File: src/rtl/spi_slave_core_p.sv
// rtl/spi_slave_core_p.sv - parameterised SPI slave core with one-word TX holding register
//
// Purpose: SPI slave (configurable width, CPOL/CPHA, bit order) running entirely
// in the i_clk domain. SPI pins are oversampled through synchronisers.
//
// Ports:
//   i_clk, w_reset      system clock, synchronous active-high reset
//   i_spi_cs_n/sck/si   asynchronous SPI pins (chip select, clock, MOSI)
//   o_spi_so, _oe       MISO data and output enable (enable while selected)
//   i_tx_data/valid     next TX word offer; o_tx_ready = holding register empty
//   o_rx_data/valid     last complete RX word and its 1-cycle strobe
//   o_tx_underrun       1-cycle pulse: a word started with the holding register empty
//   o_frame_end         1-cycle pulse on chip-select deassertion
//   o_busy              chip select asserted (synchronised)

module spi_slave_core_p #(
  parameter int DATA_W      = 8,
  parameter int CPOL        = 0,
  parameter int CPHA        = 0,
  parameter int MSB_FIRST   = 1,
  parameter int SYNC_STAGES = 2
) (
  input  logic              i_clk,
  input  logic              w_reset,
  input  logic              i_spi_cs_n,
  input  logic              i_spi_sck,
  input  logic              i_spi_si,
  output logic              o_spi_so,
  output logic              o_spi_so_oe,
  input  logic [DATA_W-1:0] i_tx_data,
  input  logic              i_tx_valid,
  output logic              o_tx_ready,
  output logic [DATA_W-1:0] o_rx_data,
  output logic              o_rx_valid,
  output logic              o_tx_underrun,
  output logic              o_frame_end,
  output logic              o_busy
);

  localparam logic P_CPOL = (CPOL != 0);
  localparam logic P_CPHA = (CPHA != 0);
  localparam logic P_MSB  = (MSB_FIRST != 0);
  localparam int   CNT_W  = $clog2(DATA_W);
  localparam logic [CNT_W-1:0] LAST_BIT = CNT_W'(DATA_W - 1);

  typedef enum logic {ST_IDLE, ST_ACTIVE} state_t;

  state_t r_state, w_state_nxt;

  logic [SYNC_STAGES-1:0] r_cs_sync, r_sck_sync, r_si_sync;
  logic r_cs_d, r_sck_d;

  logic [CNT_W-1:0]  r_bit_cnt;
  logic [DATA_W-1:0] r_rx_shift, r_tx_shift, r_hold_data, r_rx_data;
  logic r_hold_full, r_rx_valid, r_underrun, r_frame_end;

  logic w_cs, w_sck, w_si;
  logic w_cs_fall, w_cs_rise, w_sck_edge, w_lead, w_trail;
  logic w_sample_edge, w_shift_edge;
  logic w_do_start, w_do_stop, w_do_sample, w_do_shift, w_load, w_tx_hs;
  logic [DATA_W-1:0] w_rx_next;

  // Synchronisers; reset to the idle pin levels so release of reset with the
  // bus idle produces no spurious edges.
  always_ff @(posedge i_clk) begin
    if (w_reset) begin
      r_cs_sync  <= '1;
      r_sck_sync <= {SYNC_STAGES{P_CPOL}};
      r_si_sync  <= '0;
      r_cs_d     <= 1'b1;
      r_sck_d    <= P_CPOL;
    end else begin
      r_cs_sync  <= {r_cs_sync[SYNC_STAGES-2:0], i_spi_cs_n};
      r_sck_sync <= {r_sck_sync[SYNC_STAGES-2:0], i_spi_sck};
      r_si_sync  <= {r_si_sync[SYNC_STAGES-2:0], i_spi_si};
      r_cs_d     <= r_cs_sync[SYNC_STAGES-1];
      r_sck_d    <= r_sck_sync[SYNC_STAGES-1];
    end
  end

  assign w_cs  = r_cs_sync[SYNC_STAGES-1];
  assign w_sck = r_sck_sync[SYNC_STAGES-1];
  assign w_si  = r_si_sync[SYNC_STAGES-1];

  assign w_cs_fall  = r_cs_d & ~w_cs;
  assign w_cs_rise  = ~r_cs_d & w_cs;
  assign w_sck_edge = w_sck ^ r_sck_d;
  assign w_lead     = w_sck_edge & (w_sck != P_CPOL);
  assign w_trail    = w_sck_edge & (w_sck == P_CPOL);

  assign w_sample_edge = P_CPHA ? w_trail : w_lead;
  assign w_shift_edge  = P_CPHA ? w_lead  : w_trail;

  always_ff @(posedge i_clk) begin
    if (w_reset) r_state <= ST_IDLE;
    else         r_state <= w_state_nxt;
  end

  // SCK edges only act while ACTIVE and not in the cycle CS rises.
  always_comb begin
    w_state_nxt = r_state;
    w_do_start  = 1'b0;
    w_do_stop   = 1'b0;
    w_do_sample = 1'b0;
    w_do_shift  = 1'b0;
    case (r_state)
      ST_IDLE: begin
        if (w_cs_fall) begin
          w_state_nxt = ST_ACTIVE;
          w_do_start  = 1'b1;
        end
      end
      ST_ACTIVE: begin
        if (w_cs_rise) begin
          w_state_nxt = ST_IDLE;
          w_do_stop   = 1'b1;
        end else begin
          w_do_sample = w_sample_edge;
          w_do_shift  = w_shift_edge;
        end
      end
      default: w_state_nxt = ST_IDLE;
    endcase
  end

  // CPHA=0 presents the first bit before any clock, so the first word loads at
  // CS fall; later words (and all CPHA=1 words) load on a shift edge at bit 0.
  assign w_load  = (w_do_start & ~P_CPHA) | (w_do_shift & (r_bit_cnt == '0));
  assign w_tx_hs = i_tx_valid & ~r_hold_full;

  assign w_rx_next = P_MSB ? {r_rx_shift[DATA_W-2:0], w_si}
                           : {w_si, r_rx_shift[DATA_W-1:1]};

  always_ff @(posedge i_clk) begin
    if (w_reset) begin
      r_bit_cnt   <= '0;
      r_rx_shift  <= '0;
      r_tx_shift  <= '0;
      r_hold_data <= '0;
      r_hold_full <= 1'b0;
      r_rx_data   <= '0;
      r_rx_valid  <= 1'b0;
      r_underrun  <= 1'b0;
      r_frame_end <= 1'b0;
    end else begin
      r_rx_valid  <= 1'b0;
      r_underrun  <= w_load & ~r_hold_full;
      r_frame_end <= w_do_stop;

      if (w_do_start || w_do_stop) begin
        r_bit_cnt  <= '0;
        r_rx_shift <= '0;
      end else if (w_do_sample) begin
        r_rx_shift <= w_rx_next;
        if (r_bit_cnt == LAST_BIT) begin
          r_bit_cnt  <= '0;
          r_rx_data  <= w_rx_next;
          r_rx_valid <= 1'b1;
        end else begin
          r_bit_cnt <= r_bit_cnt + CNT_W'(1);
        end
      end

      if (w_load)
        r_tx_shift <= r_hold_full ? r_hold_data : '0;
      else if (w_do_shift)
        r_tx_shift <= P_MSB ? {r_tx_shift[DATA_W-2:0], 1'b0}
                            : {1'b0, r_tx_shift[DATA_W-1:1]};
      else if (w_do_stop)
        r_tx_shift <= '0;

      // A handshake can only occur while empty; a coincident load has then
      // already underrun, so the new word waits for the next word slot.
      if (w_tx_hs) begin
        r_hold_data <= i_tx_data;
        r_hold_full <= 1'b1;
      end else if (w_load) begin
        r_hold_full <= 1'b0;
      end
    end
  end

  assign o_busy        = (r_state == ST_ACTIVE);
  assign o_spi_so_oe   = o_busy;
  assign o_spi_so      = o_busy & (P_MSB ? r_tx_shift[DATA_W-1] : r_tx_shift[0]);
  assign o_tx_ready    = ~r_hold_full;
  assign o_rx_data     = r_rx_data;
  assign o_rx_valid    = r_rx_valid;
  assign o_tx_underrun = r_underrun;
  assign o_frame_end   = r_frame_end;

endmodule

File: config.mk
export PLATFORM = ihp-sg13g2
export DESIGN_NAME = spi_slave_core_p
export DESIGN_NICKNAME = d
export VERILOG_FILES = /design/src/rtl/spi_slave_core_p.sv
export SDC_FILE = /design/constraint.sdc
export NUM_CORES = 1
export LEC_CHECK = 0
export ABC_AREA = 1
export BUFFER_PORTS_ARGS = -buffer_cell sg13g2_buf_4
export CORE_MARGIN = 20
export CORE_UTILIZATION = 50
export DETAILED_ROUTE_END_ITERATION = 8
export GPL_ROUTABILITY_DRIVEN = 0
export PLACE_DENSITY = 0.73
export SLEW_MARGIN = 20
export SYNTH_ARGS = -nofsm -noshare
export SYNTH_HDL_FRONTEND = slang
export SYNTH_SLANG_ARGS = --single-unit
File: constraint.sdc
create_clock -name i_clk -period 1 [get_ports i_clk]
set_input_delay 0.2 -clock i_clk [delete_from_list [all_inputs] [get_ports i_clk]]
set_output_delay 0.2 -clock i_clk [all_outputs]
set_load 0.02 [all_outputs]
File: ihp-sg13g2_excerpts/config.mk
# From ihp-sg13g2/config.mk (excerpt)
# A value set with ?= is a default, which the design's own settings replace.
export DONT_USE_CELLS += \
sg13g2_lgcp_1 \
sg13g2_sighold \
sg13g2_slgcp_1 \
sg13g2_dfrbp_2
export IO_PLACER_V ?= Metal2
export IO_PLACER_H ?= Metal3
export CORE_MARGIN ?= 17.5
export PLACE_DENSITY ?= 0.65
export MIN_ROUTING_LAYER    ?= Metal2
export MAX_ROUTING_LAYER    ?= Metal5
File: ihp-sg13g2_excerpts/tech.lef
# From ihp-sg13g2/lef/sg13g2_tech.lef (excerpt)
LAYER Metal1
  TYPE ROUTING ;
  DIRECTION HORIZONTAL ;
  PITCH 0.42 ;
  WIDTH 0.16 ;
END Metal1
LAYER Metal2
  TYPE ROUTING ;
  DIRECTION VERTICAL ;
  PITCH 0.48 ;
  WIDTH 0.20 ;
END Metal2
LAYER Metal3
  TYPE ROUTING ;
  DIRECTION HORIZONTAL ;
  PITCH 0.42 ;
  WIDTH 0.20 ;
END Metal3
LAYER Metal4
  TYPE ROUTING ;
  DIRECTION VERTICAL ;
  PITCH 0.48 ;
  WIDTH 0.20 ;
END Metal4
LAYER Metal5
  TYPE ROUTING ;
  DIRECTION HORIZONTAL ;
  PITCH 0.42 ;
  WIDTH 0.20 ;
END Metal5
# From ihp-sg13g2/lef/sg13g2_stdcell.lef (excerpt)
SITE CoreSite
  CLASS CORE ;
  SIZE 0.48 BY 3.78 ;
END CoreSite
File: ihp-sg13g2_excerpts/setRC.tcl
# From ihp-sg13g2/setRC.tcl (excerpt)
# kohm/um and pF/um, for estimates until the routed wires are extracted.
set_layer_rc -layer Metal2 -resistance 2.53519E-03 -capacitance 1.69121E-04
set_layer_rc -layer Metal3 -resistance 1.54329E-03 -capacitance 1.82832E-04
set_layer_rc -layer Metal4 -resistance 6.31424E-04 -capacitance 1.66454E-04
set_layer_rc -layer Metal5 -resistance 6.84051E-04 -capacitance 8.57431E-05
set_wire_rc -signal -resistance 2.07259E-03 -capacitance 1.73072E-04
set_wire_rc -clock -resistance 2.48603E-03 -capacitance 1.44812E-04
File: ihp-sg13g2_excerpts/cells.lib
/* Excerpt of the cell library that the flow read, with its values unchanged. It holds, for a
   selection of cell families, the type with the most total area after synthesis of run 1. It also
   covers part of the worst setup path after synthesis of run 1. Some of that path's arcs have their
   delay table, with only the index points near the path's slews and loads. Where several tables fit
   an arc's edges, the slowest sets its delay; tables that set no delay on this path are left out.
   Further tables are examples, with their first few index points only. Everything else is left out.
   */
/* ihp-sg13g2/lib/sg13g2_stdcell_typ_1p20V_25C.lib */
library (sg13g2_stdcell_typ_1p20V_25C) {
  delay_model : table_lookup;
  capacitive_load_unit (1,pf);
  leakage_power_unit : "1pW";
  time_unit : "1ns";
  voltage_unit : "1V";
  nom_temperature : 25;
  nom_voltage : 1.2;
  operating_conditions (sg13g2_stdcell_typ_1p20V_25C) {
    process : 1;
    temperature : 25;
    voltage : 1.2;
  }
  power_lut_template (POWER_7x7ds1) {
    variable_1 : input_transition_time;
    variable_2 : total_output_net_capacitance;
  }
  lu_table_template (TIMING_DELAY_7x7ds1) {
    variable_1 : input_net_transition;
    variable_2 : total_output_net_capacitance;
  }
  power_lut_template (passive_POWER_7x1ds1) {
    variable_1 : input_transition_time;
  }
  cell (sg13g2_a21oi_1) {
    area : 9.072;
    cell_leakage_power : 114.477;
    pin (Y) {
      direction : "output";
      function : "!((A1*A2)+B1)";
      max_capacitance : 0.3;
      internal_power () {
        related_pin : "B1";
        rise_power (POWER_7x7ds1) {
          index_1 ("0.0186, 0.0966");
          index_2 ("0.001, 0.0234, 0.039");
          values ( \
            "0.00220478, 0.00264468, 0.0026041", \
            "0.00214634, 0.00240001, 0.00244723" \
          );
        }
      }
    }
    pin (A1) {
      direction : "input";
      capacitance : 0.00301392;
    }
    pin (A2) {
      direction : "input";
      capacitance : 0.00304949;
    }
    pin (B1) {
      direction : "input";
      capacitance : 0.00287829;
    }
  }
  cell (sg13g2_a21oi_2) {
    area : 14.5152;
    pin (Y) {
      direction : "output";
      function : "!((A1*A2)+B1)";
      max_capacitance : 0.6;
      timing () {
        related_pin : "B1";
        timing_sense : negative_unate;
        timing_type : combinational;
        when : "(A1 * !A2)";
        cell_rise (TIMING_DELAY_7x7ds1) {
          index_1 ("0.0186, 0.0966");
          index_2 ("0.001, 0.0468, 0.078");
          values ( \
            "0.0401992, 0.177198, 0.267732", \
            "0.0660543, 0.212434, 0.303201" \
          );
        }
      }
    }
    pin (A1) {
      direction : "input";
      capacitance : 0.00581304;
    }
    pin (A2) {
      direction : "input";
      capacitance : 0.00608028;
    }
    pin (B1) {
      direction : "input";
      capacitance : 0.00564011;
    }
  }
  cell (sg13g2_and3_1) {
    area : 12.7008;
    pin (X) {
      direction : "output";
      function : "(A*B*C)";
      max_capacitance : 0.3;
      timing () {
        related_pin : "B";
        timing_sense : positive_unate;
        timing_type : combinational;
        cell_fall (TIMING_DELAY_7x7ds1) {
          index_1 ("0.0186, 0.0966, 0.174");
          index_2 ("0.001, 0.0234");
          values ( \
            "0.0656577, 0.1233", \
            "0.102498, 0.161188", \
            "0.126763, 0.187159" \
          );
        }
      }
    }
    pin (A) {
      direction : "input";
      capacitance : 0.00253572;
    }
    pin (B) {
      direction : "input";
      capacitance : 0.00251441;
    }
    pin (C) {
      direction : "input";
      capacitance : 0.00252248;
    }
  }
  cell (sg13g2_dfrbpq_1) {
    area : 48.9888;
    cell_leakage_power : 510.516;
    pin (Q) {
      direction : "output";
      function : "IQ";
      max_capacitance : 0.3;
      timing () {
        related_pin : "CLK";
        timing_sense : non_unate;
        timing_type : rising_edge;
        cell_rise (TIMING_DELAY_7x7ds1) {
          index_1 ("0.0186, 0.0966");
          index_2 ("0.039, 0.0648");
          values ( \
            "0.264872, 0.336742", \
            "0.303134, 0.374646" \
          );
        }
      }
    }
    pin (CLK) {
      direction : "input";
      capacitance : 0.00276968;
      internal_power () {
        rise_power (passive_POWER_7x1ds1) {
          index_1 ("0.0186, 0.0966, 0.174");
          values ( \
            "0.0110468, 0.0106605, 0.0106869" \
          );
        }
      }
    }
    pin (D) {
      direction : "input";
      capacitance : 0.00141962;
    }
    pin (RESET_B) {
      direction : "input";
      capacitance : 0.00508666;
    }
    ff (IQ,IQN) {
      clear : "RESET_B'";
      clocked_on : "CLK";
      next_state : "D";
    }
  }
  cell (sg13g2_inv_8) {
    area : 18.144;
    pin (Y) {
      direction : "output";
      function : "!(A)";
      max_capacitance : 2.4;
      timing () {
        related_pin : "A";
        timing_sense : negative_unate;
        timing_type : combinational;
        cell_rise (TIMING_DELAY_7x7ds1) {
          index_1 ("0.0186, 0.0966");
          index_2 ("0.001, 0.1872");
          values ( \
            "0.0163317, 0.0846279", \
            "0.0300496, 0.127015" \
          );
        }
      }
    }
    pin (A) {
      direction : "input";
      capacitance : 0.0224507;
    }
  }
  cell (sg13g2_nand3_1) {
    area : 9.072;
    pin (Y) {
      direction : "output";
      function : "!(A*B*C)";
      max_capacitance : 0.3;
      timing () {
        related_pin : "A";
        timing_sense : negative_unate;
        timing_type : combinational;
        cell_fall (TIMING_DELAY_7x7ds1) {
          index_1 ("0.0186, 0.0966");
          index_2 ("0.001, 0.0234");
          values ( \
            "0.0439296, 0.180243", \
            "0.0694206, 0.217081" \
          );
        }
      }
    }
    pin (A) {
      direction : "input";
      capacitance : 0.00287977;
    }
    pin (B) {
      direction : "input";
      capacitance : 0.00300949;
    }
    pin (C) {
      direction : "input";
      capacitance : 0.00297917;
    }
  }
  cell (sg13g2_o21ai_1) {
    area : 9.072;
    cell_leakage_power : 126.64;
    pin (Y) {
      direction : "output";
      function : "!((A1+A2)*B1)";
      max_capacitance : 0.3;
    }
    pin (A1) {
      direction : "input";
      capacitance : 0.00337155;
    }
    pin (A2) {
      direction : "input";
      capacitance : 0.0033406;
    }
    pin (B1) {
      direction : "input";
      capacitance : 0.00320963;
    }
  }
}
* Use of the excerpt's cells after synthesis of run 1 *
cells by type
  cell                           number  area of all instances (um2)
  dfrbpq_1                       47      2302.5
  a21oi_1                        34      308.4
  o21ai_1                        33      299.4
  nand3_1                        5       45.4
  inv_8                          1       18.1
  a21oi_2                        1       14.5
  and3_1                         1       12.7
  types not in the excerpt (18)  101     754.8
  total                          223     3755.8

* Slew, load and delay along the worst setup path after synthesis of run 1 *
Ideal clock, no wire load.

start of the path
  path kind = register to register
  launch clock arrival = 0.0000 ns

arc by arc
  cell      arc       edges         input transition (ns)  load (pF)  arc delay (ns)  output arrival (ns)
  dfrbpq_1  CLK -> Q  rise -> rise  0.0000                 0.0403     0.2593          0.2593
  inv_4     A -> Y    rise -> fall  0.1707                 0.0111     0.0517          0.3110
  a21oi_2   B1 -> Y   fall -> rise  0.0377                 0.0117     0.0790          0.3900
  nand3_1   A -> Y    rise -> fall  0.0765                 0.0036     0.0793          0.4693
  buf_4     A -> X    fall -> fall  0.0638                 0.0341     0.1072          0.5765
  inv_8     A -> Y    fall -> rise  0.0416                 0.0254     0.0305          0.6070
  nand2_2   A -> Y    rise -> fall  0.0246                 0.0288     0.0914          0.6984
  buf_4     A -> X    fall -> fall  0.0985                 0.0293     0.1204          0.8188
  and3_1    B -> X    fall -> fall  0.0393                 0.0014     0.0765          0.8954

end of the path
  data arrival time = 0.8954 ns
  data required time = 0.8827 ns
  slack = -0.0126 ns

==> results_dict.tcl, run 1 <==
set metrics [dict create \
    yosysUniqueCellTypes 25 \
    netlist_area_mm2 0.00376 \
    final_util 0.704 \
    synth_area_leaders "dfrbpq_1, a21oi_1, o21ai_1" \
    die_x_um 127 \
    dpl_cell_area_mm2 0.00462 \
    yosysSeqAreaShare 0.613 \
    r2r_cells 9 \
    status "finished with violations" \
    dieArea_mm2 0.0160 \
    yosys_warnings 1 \
    antenna_found_initial 0 \
    start_kind "flop" \
    drc 0 \
    drv_cap 0 \
    antenna_left 0 \
    fmax_mhz 974 \
    final_area_mm2 0.00506 \
    cp_top_family "compound AO/OA/AOI/OAI gates" \
    cts_root_buf "buf_4" \
    rsz0062_at_grt "yes" \
    grt_overflow_total 0 \
    end_kind "flop" \
    io_pins 29 \
    worstPathMaxFanout 5 \
    setup.worst_path.class "flop to flop" \
    antenna_cells 0 \
    holdCritStartpoint "i_spi_si" \
    ir_worst_vdd_uv 7510 \
    reg2reg_slack_ps -30 \
    cts_tree "done" \
    drive_gt1_frac 0.227 \
    io_buffers 28 \
    cellPowerDensity_mw_per_mm2 724 \
    clk_path_buf_depth 2 \
    avgSynthCellArea_um2 16.8 \
    hold_viol 0 \
    first_global_vias 1660 \
    drt_first_pass_iters 4 \
    worst_slew_pin_slew_ps 181 \
    setup_ws_ps -26.8 \
    core_mm2 0.00719 \
    cp_num_buf_inv 4 \
    hpwl_mm 4.34 \
    min_to "r_si_sync[0]$_SDFF_PP0_" \
    synth_seq_cells 47 \
    min_period_ps 1030 \
    netlist_instances 223 \
    cts_made_buffers 9 \
    multiInputGateArea_mm2 0.00116 \
    clkTransAtPathRegs_ps 50 \
    grt_pass1_wl_mm 9.24 \
    seq_area_mm2 0.00231 \
    first_iter_violations 55 \
    cp_data_required_time_ps 1100 \
    start_util 0.523 \
    failed_checks "negative setup slack" \
    fillCellCount 348 \
    finalWirelength_mm 5.80 \
    finalSetupTns_ps -122 \
    whs_path_depth 2 \
    wl_per_cell_um 16.9 \
    cp_common_cell "o21ai_1" \
    well_tap_count 0 \
    die_h_um 127 \
    vias_per_cell 4.64 \
    crit_chain "inv_4, buf_1, nor2_2, o21ai_1, nand2_1, inv_2, buf_8, o21ai_1, a21oi_1" \
    finalMaxSlewViolations 0 \
    area_growth_pct 34.7 \
    hold_class "input pin to flop" \
    synth_top_area_cell "dfrbpq_1" \
    pre_cts_ws_ps -16.7 \
    post-route-period-util 1.03 \
    grt_max_degree 9 \
    fin_skew_ps 4.32 \
    setup_viol 14 \
    total_power_mw 3.66 \
    num_vias 1593 \
    slowest_delay_ps 200 \
    timing.rr.end "r_rx_shift[3]$_SDFFE_PP0P_" \
    maxSlewHeadroom 0.928 \
    clock_latency_ps 230 \
    htree_levels 3 \
    drv_fanout 0 \
    cts_sinks 47 \
    grt.total_usage 0.0521 \
    r2r-start "r_cs_d$_SDFF_PP1_" \
    rows 22 \
    synth_top_area_frac 0.613 \
    worst_ep_arrival_time_ps 1130 \
    nets 352 \
    crit_slowest_cell "dfrbpq_2" \
    leakagePower_nw 163 \
]
cells in the mapped netlist:
library cell / number
inv_4: 1
nor3_1: 2
nand3_1: 5
dfrbpq_1: 47
and3_1: 1
nor2b_2: 1
o21ai_1: 33
nor2b_1: 12
nor2_2: 1
nand4_1: 2
inv_8: 1
inv_2: 3
buf_1: 5
nand2b_1: 2
xnor2_1: 1
nand2_1: 15
a21oi_1: 34
nor2_1: 12
a21oi_2: 1
nor4_1: 1
inv_1: 36
nand2_2: 3
tiehi: 1
buf_4: 2
buf_2: 1
cell families after synthesis:
logic type	Yosys count	share of synthesized area
other cells	1	0.00193
buf+inv	49	0.0855
flops	47	0.613
compound gates	68	0.166
simple gates	57	0.130
xor+xnor	1	0.00386
metal layers:
metal   track usage  routed length [um]
Metal2        0.135                3280
Metal3       0.0805                2400
Metal4            0                 114
Metal5            0                   0
sequential cells by signal, indices dropped and copies added, names as in the netlist:
signal	cells
o_busy	1
o_frame_end	1
o_rx_data	8
o_rx_valid	1
o_tx_underrun	1
r_bit_cnt	3
r_cs_d	1
r_cs_sync	2
r_hold_data	8
r_hold_full	1
r_rx_shift	7
r_sck_d	1
r_sck_sync	2
r_si_sync	2
r_tx_shift	8
layout by cell type, fill, tap and decap left out, drive strengths merged:
master,n
a21oi,35
and3,1
buf,81
dfrbpq,47
inv,42
nand2,18
nand2b,2
nand3,5
nand4,2
nor2,13
nor2b,13
nor3,2
nor4,1
o21ai,33
tiehi,47
xnor2,1
worst register-to-register path: stages, from the launching register on:
cell	delay [ps]
dfrbpq_2	200
inv_4	30
buf_1	70
nor2_2	40
o21ai_1	170
nand2_1	100
inv_2	60
buf_8	80
o21ai_1	70
a21oi_1	70
worst max path at each step:
stage / start / endpoint / slack, ps / cells after the start
5_1_grt: r_cs_d$_SDFF_PP1_ / r_rx_shift[3]$_SDFFE_PP0P_ / -120 / 9
6_report: r_cs_d$_SDFF_PP1_ / r_rx_shift[3]$_SDFFE_PP0P_ / -30 / 9
3_3_place_gp: r_bit_cnt[1]$_SDFFE_PP0P_ / r_tx_shift[4]$_SDFFE_PP0P_ / -20 / 7
2_1_floorplan: o_busy$_SDFF_PP0_ / r_bit_cnt[2]$_SDFFE_PP0P_ / 40 / 8
3_5_place_dp: r_bit_cnt[1]$_SDFFE_PP0P_ / r_tx_shift[4]$_SDFFE_PP0P_ / -20 / 7
4_1_cts: r_cs_d$_SDFF_PP1_ / o_rx_data[0]$_SDFFE_PP0P_ / -20 / 9
layout make-up:
type                    count  area share
flip-flops and latches     47       0.456
multi-input cells         126       0.229
repair buffers             66       0.161
tie cells                  47      0.0674
inverters                  41      0.0502
clock buffers              15      0.0344
clock inverters             1     0.00108
repair_timing:
item | CTS | global route
endpoints found under the hold margin | 0 | 0
hold buffers | 0 | 0
resized for setup | 6 | 22
endpoints found under the setup margin | 9 | 28
setup buffers | 7 | 7
pin swaps | 3 | 8
through the flow:
stage | std cells | hold WS [ps]
after floorplan | 269 | 246
after global placement | 313 | 250
after detailed placement | 313 | 249
after CTS | 336 | 108
after global routing | 343 | 93.0
final | 343 | 118
power breakdown:
group | internal [mW] | total (mW) | switching (mW)
Combinational | 0.107 | 0.229 | 0.122
Sequential | 2.61 | 2.63 | 0.0241
Clock | 0.401 | 0.800 | 0.399
No activity file was read; power rests on OpenSTA's default activity.
==> run 2, diff against run 1 <==
Clock period 1 ns to 1.3 ns, I/O delays scaled along.
==> run 2 against run 1 <==
  * The run now ends clean
  * Register-to-register slack better by 190 ps
  * Clock power down 33%
  * Sequential power is 23% lower
  * Clock skew decreased by 2.2 ps
  * Critical endpoint is now r_rx_shift[5]$_SDFFE_PP0P_
  * Worst setup slack better by 190 ps
  * Utilization fell by 5.4 points
  * Die area stayed put
  * First-iteration DRC count rose by 60%
  * Power down 26%
==> results_dict.tcl, run 2 (synthesized netlist as in run 1, its figures left out) <==
set metrics [dict create \
    num_vias 1546 \
    end_kind "flop" \
    crit_slowest_cell "dfrbpq_1" \
    whs_path_depth 2 \
    worst_ep_arrival_time_ps 1230 \
    total_power_mw 2.72 \
    post-route-period-util 0.875 \
    seq_area_mm2 0.00230 \
    drv_cap 0 \
    antenna_cells 0 \
    reg2reg_slack_ps 160 \
    rsz0062_at_grt "no" \
    cp_common_cell "o21ai_1" \
    clock_latency_ps 230 \
    start_util 0.523 \
    min_period_ps 1140 \
    io_buffers 28 \
    hold_viol 0 \
    dp_cells 302 \
    finalWirelength_mm 5.44 \
    fillCellCount 379 \
    io_pins 29 \
    leakagePower_nw 177 \
    htree_levels 3 \
    maxSlewHeadroom 0.923 \
    status "finished, final reports clean" \
    dieArea_mm2 0.0160 \
    finalNonFillerCells 313 \
    first_iter_violations 88 \
    finalSetupTns_ps 0 \
    cellPowerDensity_mw_per_mm2 582 \
    crit_chain "inv_4, a21oi_2, inv_1, o21ai_1, nand2_1, inv_2, buf_1, o21ai_1, a21oi_1" \
    finalMaxSlewViolations 0 \
    rows 22 \
    slowest_delay_ps 260 \
    cts_made_buffers 9 \
    cts_hold_buf 0 \
    fmax_mhz 879 \
    area_growth_pct 24.3 \
    worst_slew_pin_slew_ps 193 \
    dpl_cell_area_mm2 0.00452 \
    drive_gt1_frac 0.160 \
    first_global_vias 1593 \
    antenna_found_initial 0 \
    hpwl_mm 4.36 \
    cp_num_cells 9 \
    hold_class "input pin to flop" \
    die_h_um 127 \
    nets 328 \
    setup_viol 0 \
    grt_pass1_wl_mm 9.35 \
    cp_num_buf_inv 4 \
    setup.worst_path.class "flop to flop" \
    start_kind "flop" \
    antenna_left 0 \
    wl_per_cell_um 17.4 \
    drc 0 \
    fin_skew_ps 2.11 \
    drt_first_pass_iters 4 \
    ir_worst_vdd_uv 4940 \
    well_tap_count 0 \
    r2r_cells 9 \
    mostFrequentLayoutCells "dfrbpq_1, tiehi, buf_4, inv_1, a21oi_1" \
    clkTransAtPathRegs_ps 40 \
    cts_tree "done" \
    cp_top_family "compound AO/OA/AOI/OAI gates" \
    grt.total_usage 0.0532 \
    cp_data_required_time_ps 1390 \
    drv_fanout 0 \
    grt_overflow_total 0 \
    vias_per_cell 4.94 \
    core_mm2 0.00719 \
    cts_sinks 47 \
    multiInputGateArea_mm2 0.00112 \
    cts_root_buf "buf_4" \
    final_util 0.650 \
    die_x_um 127 \
    final_area_mm2 0.00467 \
    worstPathMaxFanout 6 \
    clk_path_buf_depth 2 \
    grt_max_degree 9 \
]
-- run 2: changes by cell type in the layout (fill, tap and decap cells not counted), moves of 3 or more --
cell,change
nand2_1,+3
buf_1,-15
nor2_2,-3
dfrbpq_2,-3
nor2_1,+3
nand2_2,-3
buf_2,-7
buf_8,-6
dfrbpq_1,+3
-- run 2: path summary, 6_finish.rpt --
path,to,from
max,r_rx_shift[5]$_SDFFE_PP0P_,o_busy$_SDFF_PP0_
min,r_si_sync[0]$_SDFF_PP0_,i_spi_si
max reg2reg,r_rx_shift[5]$_SDFFE_PP0P_,o_busy$_SDFF_PP0_
min reg2reg,r_sck_sync[1]$_SDFF_PP0_,r_sck_sync[0]$_SDFF_PP0_
-- run 2: per-stage QoR --
| step | setup slack (ps) | hold slack [ps] |
|---|---|---|
| floorplan | 287 | 246 |
| CTS | 67.2 | 170 |
| finish | 162 | 180 |
| global placement | 129 | 248 |
| global route | 40.0 | 157 |
| detailed placement | 83.6 | 248 |
-- run 2: power breakdown --
group          internal (mW)  switching [mW]
combinational         0.0641          0.0867
clock                  0.256           0.283
sequential              2.01          0.0198
total                   2.33           0.389
-- run 2: cell type report --
| type | count | area share |
|---|---|---|
| sequential | 47 | 0.493 |
| multi-input combinational | 126 | 0.241 |
| tie | 47 | 0.0731 |
| clock buffer | 9 | 0.0280 |
| inverter | 41 | 0.0529 |
| clock inverter | 1 | 0.00117 |
| timing repair buffer | 42 | 0.111 |
-- run 2: layer usage --
layer,wire length [um],vias up,track usage,share of wire
Metal5,0,-,0,0
Metal4,116,0,0,0.021
Metal3,2260,26,0.0725,0.41
Metal1,-,891,-,-
Metal2,3070,629,0.151,0.56
-- run 2: repair_timing --
item / in CTS / in global routing
setup buffers: 0 / 1
setup endpoints to repair: 0 / 5
resized for setup: 0 / 0
==> run 3, diff against run 2 <==
Settings changed: MAX_ROUTING_LAYER set to Metal4, SETUP_SLACK_MARGIN set to 0.5.
==> run 3 against run 2 <==
  * Flip-flop and latch count did not move
  * Highest routed layer unchanged
  * Via count is 9.5% higher
  * Clock-buffer cell count increased by 6
  * Sequential power barely moved
  * Cell count increased by 14%
  * Final area is 16% higher
  * Combinational power grew 38%
  * Register-to-register slack improved by 90 ps
  * Critical path type unchanged
  * Utilization increased by 10 points
  * Global-route usage up 2.5 points
  * Routed wire length rose by 17%
  * Worst setup slack gained 90 ps
==> results_dict.tcl, run 3 (synthesized netlist as in run 1, its figures left out) <==
set metrics [dict create \
    status "finished, final reports clean" \
    cts_sinks 47 \
    r2r_cells 9 \
    cts_hold_buf 0 \
    core_mm2 0.00719 \
    fin_skew_ps 5.49 \
    drv_cap 0 \
    fmax_mhz 954 \
    cp_num_buf_inv 3 \
    drive_gt1_frac 0.277 \
    final_common_cell "tiehi" \
    area_growth_pct 43.9 \
    clk_path_buf_depth 2 \
    start_kind "flop" \
    rsz0062_at_grt "yes" \
    nets 366 \
    grt_overflow_total 0 \
    io_buffers 28 \
    die_h_um 127 \
    min_period_ps 1050 \
    worstPathMaxFanout 7 \
    setup_viol 0 \
    cp_num_cells 9 \
    rows 22 \
    cts_made_buffers 9 \
    metal4_length_um 107 \
    drc 0 \
    well_tap_count 0 \
    drt_first_pass_iters 4 \
    antenna_cells 0 \
    grt_pass1_wl_mm 9.91 \
    cts_tree "done" \
    maxSlewHeadroom 0.917 \
    hold_viol 0 \
    crit_chain "inv_2, a21oi_2, buf_1, nand3_1, nand2_2, inv_2, nor2_2, nand2_1, a21oi_2" \
    finalMaxSlewViolations 0 \
    swShare 0.155 \
    vias_per_cell 4.74 \
    worst_ep_arrival_time_ps 1160 \
    mostFrequentLayoutCells "tiehi, buf_1, inv_1, o21ai_1, dfrbpq_1" \
    wl_metal3_mm 2.38 \
    start_util 0.523 \
    antenna_left 0 \
    hold_class "input pin to flop" \
    grt_max_degree 9 \
    hpwl_mm 4.18 \
    drv_fanout 0 \
    post-route-period-util 0.806 \
    p_int_mw 2.42 \
    clock_latency_ps 230 \
    antenna_found_initial 0 \
    fillCellCount 304 \
    pwr-share-seq 0.708 \
    final_util 0.752 \
    worst_slew_pin_slew_ps 208 \
    first_global_vias 1741 \
    finalSetupTns_ps 0 \
    cts_root_buf "buf_4" \
    die_x_um 127 \
    power.share.clock 0.219 \
    io_pins 29 \
    num_vias 1693 \
    clkTransAtPathRegs_ps 50 \
    cellPowerDensity_mw_per_mm2 530 \
    end_kind "flop" \
    slowest_delay_ps 200 \
    crit_slowest_cell "dfrbpq_1" \
    wl_metal2_mm 3.88 \
    leakagePower_nw 155 \
    cp_data_required_time_ps 1410 \
    finalWirelength_mm 6.37 \
    dieArea_mm2 0.0160 \
    wl_per_cell_um 17.8 \
    setup.worst_path.class "flop to flop" \
    ir_worst_vdd_uv 4070 \
    p_comb_frac 0.073 \
    whs_path_depth 2 \
    first_iter_violations 81 \
    grt.total_usage 0.0780 \
    p_sw_mw 0.445 \
    cp_top_family "simple AND/OR/NAND/NOR gates" \
    htree_levels 3 \
]
run 3: cell types whose count changed in the layout (fill, tap and decap cells not counted), sizes merged:
| cell | previous run | this run |
|---|---|---|
| buf | 51 | 95 |
run 3: path summary, 6_finish.rpt:
kind,startpoint,endpoint,slack [ps]
setup reg to reg,r_cs_d$_SDFF_PP1_,r_tx_shift[0]$_SDFFE_PP0P_,250
hold / removal,i_spi_sck,r_sck_sync[0]$_SDFF_PP0_,170
setup / recovery,r_cs_d$_SDFF_PP1_,r_tx_shift[0]$_SDFFE_PP0P_,250
hold reg to reg,r_sck_sync[0]$_SDFF_PP0_,r_sck_sync[1]$_SDFF_PP0_,260
run 3: worst reg2reg max path: cells and delay by family, from the launching register on:
| kind | cells | stage delay (ps) |
|---|---|---|
| compound gates | 2 | 170 |
| buf+inv | 3 | 170 |
| flops | 1 | 200 |
| simple gates | 4 | 390 |
run 3: area by class of cell:
type | instances | area (um2) | area share
Inverter | 41 | 269 | 0.0497
Clock buffer | 15 | 174 | 0.0322
Multi-Input combinational cell | 126 | 1200 | 0.221
Sequential cell | 47 | 2330 | 0.431
Timing Repair Buffer | 80 | 1090 | 0.202
Clock inverter | 1 | 5.44 | 0.00101
Tie cell | 47 | 341 | 0.0631
run 3: power by group through the flow:
stage,Clock (mW),Combinational (mW),Sequential (mW)
6_report,0.629,0.209,2.03
5_1_grt,0.691,0.233,2.03
4_1_cts,0.647,0.178,2.03
3_5_place_dp,0,0.148,2.05
3_3_place_gp,0,0.146,2.05
2_1_floorplan,0,0.0976,2.05
run 3: metrics by stage:
step / total power, mW / setup WS [ps] / cell area [um2] / std cells / hold WS, ps
6_report: 2.87 / 252 / 5400 / 357 / 175
5_1_grt: 2.95 / 175 / 5400 / 357 / 162
4_1_cts: 2.85 / 299 / 5020 / 337 / 165
3_5_place_dp: 2.20 / 125 / 4510 / 300 / 250
3_3_place_gp: 2.20 / 167 / 4510 / 300 / 248
2_1_floorplan: 2.14 / 342 / 4100 / 269 / 246
run 3: per-layer routing:
| layer | vias to the layer above | global-route usage | part of all wire |
|---|---|---|---|
| Metal5 | - | - | 0 |
| Metal4 | 0 | 0 | 0.017 |
| Metal3 | 22 | 0.0765 | 0.37 |
| Metal2 | 699 | 0.158 | 0.61 |
| Metal1 | 972 | - | - |
run 3: timing repair:
action	CTS	global route
endpoints found under the setup margin	41	48
resized for setup	34	40
pin swaps	10	6
setup buffers	21	20
